File: src/rtl/alu_pkg.sv
// Shared definitions for the sequential ALU: opcodes, FSM states, counter sizing.
package alu_pkg;

    typedef enum logic [3:0] {
        OP_AND = 4'h0,
        OP_OR  = 4'h1,
        OP_NOT = 4'h2,
        OP_NEG = 4'h3,
        OP_ADD = 4'h4,
        OP_SUB = 4'h5,
        OP_SHL = 4'h6,
        OP_SHR = 4'h7,
        OP_SRA = 4'h8,
        OP_ROL = 4'h9,
        OP_ROR = 4'hA,
        OP_MUL = 4'hB,
        OP_DIV = 4'hC
    } alu_op_e;

    typedef enum logic [1:0] {
        ST_IDLE = 2'd0,
        ST_RUN  = 2'd1,
        ST_FIX  = 2'd2,
        ST_DONE = 2'd3
    } alu_state_e;

    // Iteration counter runs 0..width-1
    function automatic int unsigned iter_cnt_w(input int unsigned width);
        return $clog2(width);
    endfunction

endpackage

File: src/rtl/alu_muldiv_iter.sv
// Iterative signed multiply / divide on magnitudes with a shared WIDTH+1 adder.
// MUL: shift-add, {hi_q,lo_q} accumulates the product.
// DIV: restoring, hi_q holds the partial remainder, lo_q shifts dividend out / quotient in.
module alu_muldiv_iter
    import alu_pkg::*;
#(
    parameter int unsigned WIDTH = 32
) (
    input  logic             clk,
    input  logic             rst_n,
    input  logic             load_i,
    input  logic             is_div_i,
    input  logic             step_i,
    input  logic [WIDTH-1:0] a_i,
    input  logic [WIDTH-1:0] b_i,
    output logic [WIDTH-1:0] fix_lo_c_o,
    output logic [WIDTH-1:0] fix_hi_c_o
);

    logic [WIDTH-1:0]   hi_q;
    logic [WIDTH-1:0]   lo_q;
    logic [WIDTH-1:0]   opnd_q;
    logic               div_q;
    logic               neg_lo_q;
    logic               neg_hi_q;

    logic [WIDTH-1:0]   a_mag;
    logic [WIDTH-1:0]   b_mag;
    logic [WIDTH:0]     add_a;
    logic [WIDTH:0]     add_b;
    logic               add_cin;
    logic [WIDTH+1:0]   add_sum;
    logic [2*WIDTH-1:0] prod_fix;

    assign a_mag   = a_i[WIDTH-1] ? -a_i : a_i;
    assign b_mag   = b_i[WIDTH-1] ? -b_i : b_i;
    assign add_sum = {1'b0, add_a} + {1'b0, add_b} + (WIDTH+2)'(add_cin);

    // Shared adder operands: trial subtract for DIV, conditional add for MUL
    always_comb begin
        add_a   = {1'b0, hi_q};
        add_b   = '0;
        add_cin = 1'b0;
        if (div_q) begin
            add_a   = {hi_q, lo_q[WIDTH-1]};
            add_b   = ~{1'b0, opnd_q};
            add_cin = 1'b1;
        end else if (lo_q[0]) begin
            add_b   = {1'b0, opnd_q};
        end
    end

    // Operand capture and one iteration per step
    always_ff @(posedge clk) begin
        if (!rst_n) begin
            hi_q     <= '0;
            lo_q     <= '0;
            opnd_q   <= '0;
            div_q    <= 1'b0;
            neg_lo_q <= 1'b0;
            neg_hi_q <= 1'b0;
        end else if (load_i) begin
            hi_q     <= '0;
            lo_q     <= a_mag;
            opnd_q   <= b_mag;
            div_q    <= is_div_i;
            neg_lo_q <= a_i[WIDTH-1] ^ b_i[WIDTH-1];
            neg_hi_q <= is_div_i & a_i[WIDTH-1];
        end else if (step_i) begin
            if (div_q) begin
                // carry out of the trial subtract means the divisor fits
                hi_q <= add_sum[WIDTH+1] ? add_sum[WIDTH-1:0]
                                         : {hi_q[WIDTH-2:0], lo_q[WIDTH-1]};
                lo_q <= {lo_q[WIDTH-2:0], add_sum[WIDTH+1]};
            end else begin
                hi_q <= add_sum[WIDTH:1];
                lo_q <= {add_sum[0], lo_q[WIDTH-1:1]};
            end
        end
    end

    // Sign correction of the magnitude result
    always_comb begin
        prod_fix   = neg_lo_q ? -{hi_q, lo_q} : {hi_q, lo_q};
        fix_lo_c_o = prod_fix[WIDTH-1:0];
        fix_hi_c_o = prod_fix[2*WIDTH-1:WIDTH];
        if (div_q) begin
            fix_lo_c_o = neg_lo_q ? -lo_q : lo_q;
            fix_hi_c_o = neg_hi_q ? -hi_q : hi_q;
        end
    end

endmodule

File: src/rtl/alu_seq.sv
// Sequential ALU: single-cycle logic/arith/shift ops plus iterative MUL/DIV.
module alu_seq
    import alu_pkg::*;
#(
    parameter int unsigned WIDTH = 32,
    parameter int unsigned SHW   = $clog2(WIDTH)
) (
    input  logic             clk,
    input  logic             rst_n,
    input  logic             start,
    input  logic [3:0]       op,
    input  logic [WIDTH-1:0] a,
    input  logic [WIDTH-1:0] b,
    output logic             busy,
    output logic             done,
    output logic [WIDTH-1:0] result_lo,
    output logic [WIDTH-1:0] result_hi,
    output logic             dbz,
    output logic             illegal
);

    localparam int unsigned      CNT_W = iter_cnt_w(WIDTH);
    localparam logic [CNT_W-1:0] LAST  = CNT_W'(WIDTH - 1);

    alu_state_e       state_q, state_d;
    logic [CNT_W-1:0] cnt_q, cnt_d;

    logic             busy_q, busy_d;
    logic             done_q, done_d;
    logic [WIDTH-1:0] lo_q, lo_d;
    logic [WIDTH-1:0] hi_q, hi_d;
    logic             dbz_q, dbz_d;
    logic             ill_q, ill_d;

    logic             go_iter;
    logic             accept;
    logic [SHW-1:0]   sh;
    logic [SHW:0]     inv_sh;
    logic [WIDTH:0]   add_ext;
    logic [WIDTH:0]   sub_ext;
    logic [WIDTH-1:0] sgl_lo;
    logic [WIDTH-1:0] sgl_hi;
    logic             sgl_dbz;
    logic             sgl_ill;
    logic [WIDTH-1:0] md_lo;
    logic [WIDTH-1:0] md_hi;

    assign go_iter = (op == OP_MUL) || ((op == OP_DIV) && (b != '0));
    assign accept  = (state_q == ST_IDLE) && start;
    assign sh      = b[SHW-1:0];
    assign inv_sh  = (SHW+1)'(WIDTH) - {1'b0, sh};
    assign add_ext = {1'b0, a} + {1'b0, b};
    assign sub_ext = {1'b0, a} - {1'b0, b};

    alu_muldiv_iter #(.WIDTH(WIDTH)) u_muldiv (
        .clk        (clk),
        .rst_n      (rst_n),
        .load_i     (accept && go_iter),
        .is_div_i   (op == OP_DIV),
        .step_i     (state_q == ST_RUN),
        .a_i        (a),
        .b_i        (b),
        .fix_lo_c_o (md_lo),
        .fix_hi_c_o (md_hi)
    );

    // Single-cycle operation results, including the divide-by-zero shortcut
    always_comb begin
        sgl_lo  = '0;
        sgl_hi  = '0;
        sgl_dbz = 1'b0;
        sgl_ill = 1'b0;
        case (op)
            OP_AND: sgl_lo = a & b;
            OP_OR:  sgl_lo = a | b;
            OP_NOT: sgl_lo = ~a;
            OP_NEG: sgl_lo = -a;
            OP_ADD: begin
                sgl_lo = add_ext[WIDTH-1:0];
                sgl_hi = WIDTH'(add_ext[WIDTH]);
            end
            OP_SUB: begin
                sgl_lo = sub_ext[WIDTH-1:0];
                sgl_hi = WIDTH'(sub_ext[WIDTH]);
            end
            OP_SHL: sgl_lo = a << sh;
            OP_SHR: sgl_lo = a >> sh;
            OP_SRA: sgl_lo = WIDTH'($signed(a) >>> sh);
            OP_ROL: sgl_lo = (a << sh) | (a >> inv_sh);
            OP_ROR: sgl_lo = (a >> sh) | (a << inv_sh);
            OP_DIV: begin
                sgl_dbz = 1'b1;
                sgl_lo  = '1;
                sgl_hi  = a;
            end
            OP_MUL: ;
            default: sgl_ill = 1'b1;
        endcase
    end

    // State and iteration counter
    always_ff @(posedge clk) begin
        if (!rst_n) begin
            state_q <= ST_IDLE;
            cnt_q   <= '0;
        end else begin
            state_q <= state_d;
            cnt_q   <= cnt_d;
        end
    end

    // Next state: iterative ops spend WIDTH cycles in RUN, one in FIX
    always_comb begin
        state_d = state_q;
        cnt_d   = cnt_q;
        case (state_q)
            ST_IDLE: begin
                cnt_d = '0;
                if (start) state_d = go_iter ? ST_RUN : ST_DONE;
            end
            ST_RUN: begin
                cnt_d = cnt_q + CNT_W'(1);
                if (cnt_q == LAST) state_d = ST_FIX;
            end
            ST_FIX:  state_d = ST_DONE;
            ST_DONE: state_d = ST_IDLE;
            default: state_d = ST_IDLE;
        endcase
    end

    // Output next values: flags follow the next state, results load on entering DONE
    always_comb begin
        busy_d = (state_d != ST_IDLE);
        done_d = (state_d == ST_DONE);
        lo_d   = lo_q;
        hi_d   = hi_q;
        dbz_d  = dbz_q;
        ill_d  = ill_q;
        if ((state_q == ST_IDLE) && (state_d == ST_DONE)) begin
            lo_d  = sgl_lo;
            hi_d  = sgl_hi;
            dbz_d = sgl_dbz;
            ill_d = sgl_ill;
        end else if (state_q == ST_FIX) begin
            lo_d  = md_lo;
            hi_d  = md_hi;
            dbz_d = 1'b0;
            ill_d = 1'b0;
        end
    end

    // Output registers
    always_ff @(posedge clk) begin
        if (!rst_n) begin
            busy_q <= 1'b0;
            done_q <= 1'b0;
            lo_q   <= '0;
            hi_q   <= '0;
            dbz_q  <= 1'b0;
            ill_q  <= 1'b0;
        end else begin
            busy_q <= busy_d;
            done_q <= done_d;
            lo_q   <= lo_d;
            hi_q   <= hi_d;
            dbz_q  <= dbz_d;
            ill_q  <= ill_d;
        end
    end

    assign busy      = busy_q;
    assign done      = done_q;
    assign result_lo = lo_q;
    assign result_hi = hi_q;
    assign dbz       = dbz_q;
    assign illegal   = ill_q;

endmodule

File: config.mk
export PLATFORM = ihp-sg13g2
export DESIGN_NAME = alu_seq
export DESIGN_NICKNAME = d
export VERILOG_FILES = /design/src/rtl/alu_pkg.sv /design/src/rtl/alu_muldiv_iter.sv /design/src/rtl/alu_seq.sv
export SDC_FILE = /design/constraint.sdc
export NUM_CORES = 2
export LEC_CHECK = 0
export ABC_AREA = 1
export BUFFER_PORTS_ARGS = -buffer_cell sg13g2_buf_4
export CORE_ASPECT_RATIO = 0.9
export CORE_MARGIN = 20
export CORE_UTILIZATION = 63
export DETAILED_ROUTE_END_ITERATION = 12
export HOLD_SLACK_MARGIN = 0.15
export PLACE_DENSITY = 0.82
export SETUP_SLACK_MARGIN = 0.1
export SYNTH_ARGS = -nofsm -noshare
export SYNTH_HDL_FRONTEND = slang
export SYNTH_SLANG_ARGS = --single-unit
File: constraint.sdc
create_clock -name clk -period 6.5 [get_ports clk]
set_input_delay 0.65 -clock clk [delete_from_list [all_inputs] [get_ports clk]]
set_output_delay 0.65 -clock clk [all_outputs]
set_load 0.02 [all_outputs]
==> results.ini <==
[run_status]
status = complete, but fails checks
violations = fanout limit

[setup_path]
crit_required_ns = 6.76
crit_path_frequent_cell = nor2_2
crit_type = input pin to flop
slowest_stage = nand3_1
critPathArrivalTime_ns = 5.42
crit_fanout = 8
cp_slowest_stage_delay_ns = 0.34
critPathLaunchType = input pin
worstSetupEndpointType = flop

[yosys]
syn_area_um2 = 43400
yosysSeqAreaShare_pct = 19.6
ys_types = 40
synthSimpleGateAreaFrac_pct = 32.9
yosysWarningCount = 1
synthXorXnorAreaFrac_pct = 4.91
syn_inst = 4198
syn_area_per_cell_um2 = 10.3
synth_mux_area_share_pct = 0.752
synth_seq_cells = 174
synth_comb_area_leader = simple AND/OR/NAND/NOR gates
synth_compound_area_share_pct = 27.1

[detailed_routing]
postRouteAntennaNets = 0
drt_iter0_drc = 3001
drt-total-wl_um = 141000
via_count = 30700
post_drt_wl_per_cell_um = 31.0
avgViaCountPerCell = 6.75
route.detailed.drc = 0
dr.pass1.iters = 5

[sta]
period_share_pct = 79.4
rsz0062_at_grt = no
setup_viol = 0
drv_fanout = 1
worstMarginPinSlew_ns = 0.557
hold_viol = 0
timing.final.max_slew_violations = 0
slew_headroom_pct = 77.8
setup_tns_ns = 0
finClkSkew_ns = 0.0106
layout_min_cycle_time_ns = 5.16
max_freq_mhz = 194

[grt]
antenna_found_initial = 0
first_global_vias = 28300
grt_pass1_wl_um = 204000
grt_max_degree = 17
grt_use_total_pct = 19.4
grt_overflow_total = 0

[cts]
clockBufferDepth = 3
root_buffer = buf_8
numCtsBuffers = 49
cts_resized = 0
htreeDepth = 5
path_clk_slew_ns = 0.03
cts_setup_buffers = 0
cts_hold_buf = 0
tritoncts = built
cts_sinks = 174
clk-insertion-delay-late_ns = 0.38

[power_and_ir_drop]
p_leak_nw = 1480
vdd_drop_max_mv = 3.93
power_density_nw_per_um2 = 85.7

[run]
max-cap-violations = 0

[die]
io_pins = 139
rows = 65
initial_core_util_pct = 63.9
n_tap_cell = 0
die_w_um = 317
coreArea_um2 = 67900
die_h_um = 289
die-area_um2 = 91600

[placed_design]
port_buffers = 138
dp_hpwl_um = 118000
place_inst = 4490
gp_congestion = 0.731

[cells_and_area]
n_fill_cell = 3818
antenna_cells = 0
final_common_cell = nand2_1
final_cells = 4553
finalNetCount = 4612
final_cell_mix = nand2_1, a21oi_1, o21ai_1, nor2_1, inv_1
layout-drive-gt1-share_pct = 6.85
area_growth_pct = 8.54

[hold_path]
hp-class = flop to flop

-- layer usage --
layer	routed length, um	part of all wire (%)	up-vias	track usage (%)
Metal1	-	-	14400	-
Metal2	51600	37	13600	38.8
Metal3	64900	46	2304	34.0
Metal4	16900	12	394	2.37
Metal5	7690	5.5	-	2.78
-- kinds of logic after synthesis --
family                    Yosys count
AOI/OAI and AO/OA                1246
xor gates and xnor gates          147
muxes                              18
buffers and inverters             842
and+or+nand+nor                  1770
other                               1
DFF                               174
-- critical path, delay by kind of cell --
kind,cells,cell delay [ns]
AOI/OAI and AO/OA,4,0.43
buffers and inverters,13,1.54
and+or+nand+nor,26,2.79
-- metrics by stage --
step	cell area, um2	util, %	hold WS [ns]	power [mW]	setup WS (ns)
2_1_floorplan	44700	-	0.279	2.50	2.78
3_3_place_gp	45600	67.1	0.284	2.86	1.47
3_5_place_dp	45600	67.1	0.287	2.87	1.24
4_1_cts	47100	69.4	0.294	3.98	1.61
5_1_grt	47100	69.4	0.307	4.18	1.18
6_report	47100	69.4	0.293	4.04	1.34
-- layout make-up --
type                    count  area (um2)  area share [%]
clock buffers              49        1500            3.19
clock inverters            14        76.2           0.162
repair buffers            496        4600            9.76
inverters                 465        2660            5.65
flip-flops and latches    174        8520            18.1
tie cells                 174        1260            2.68
multi-input cells        3181       28500            60.5
-- state kept, by name, summed over array words and instances (netlist names), 2 cells and up --
register and cells:
u_muldiv.opnd_q 32, cnt_q 5, result_lo 32, u_muldiv.hi_q 32
u_muldiv.lo_q 32, result_hi 32, state_q 2
-- cell usage after synthesis (all sizes together) --
| cell type | n | area, um2 |
|---|---|---|
| and4 | 1 | 14.5 |
| a21oi | 563 | 5120 |
| a22oi | 89 | 966 |
| xor2 | 26 | 377 |
| a21o | 20 | 254 |
| dfrbpq | 174 | 8520 |
| nor4 | 23 | 272 |
| inv | 465 | 2660 |
| nand3b | 13 | 165 |
| and3 | 5 | 63.5 |
| nor2b | 27 | 256 |
| nand2b | 102 | 958 |
| nor3 | 54 | 555 |
| buf | 377 | 3730 |
| nor2 | 520 | 3900 |
| nand2 | 765 | 5680 |
| o21ai | 535 | 4850 |
| tiehi | 1 | 7.26 |
| a221oi | 39 | 566 |
| nand4 | 33 | 359 |
| or2 | 12 | 109 |
| xnor2 | 121 | 1760 |
| mux2 | 18 | 327 |
| and2 | 19 | 172 |
| nand3 | 196 | 1780 |
-- report_power, final --
part,total (mW),internal (mW),switching (mW)
Clock,1.12,0.737,0.378
Combinational,1.30,0.410,0.890
Sequential,1.62,1.56,0.0592
-- final timing paths --
check / slack [ns] / startpoint / to / cells past startpoint
worst min register to register: 0.29 / result_lo[3]$_SDFFE_PN0P_ / result_lo[3]$_SDFFE_PN0P_ / 2
worst max-delay path: 1.34 / b[1] / result_hi[16]$_SDFFE_PN0P_ / 43
worst min-delay path: 0.29 / result_lo[3]$_SDFFE_PN0P_ / result_lo[3]$_SDFFE_PN0P_ / 2
worst max register to register: 1.92 / u_muldiv.div_q$_SDFFE_PN0P_ / u_muldiv.hi_q[1]$_SDFFE_PP0P_ / 46
Power figures use the tool's default switching activity.
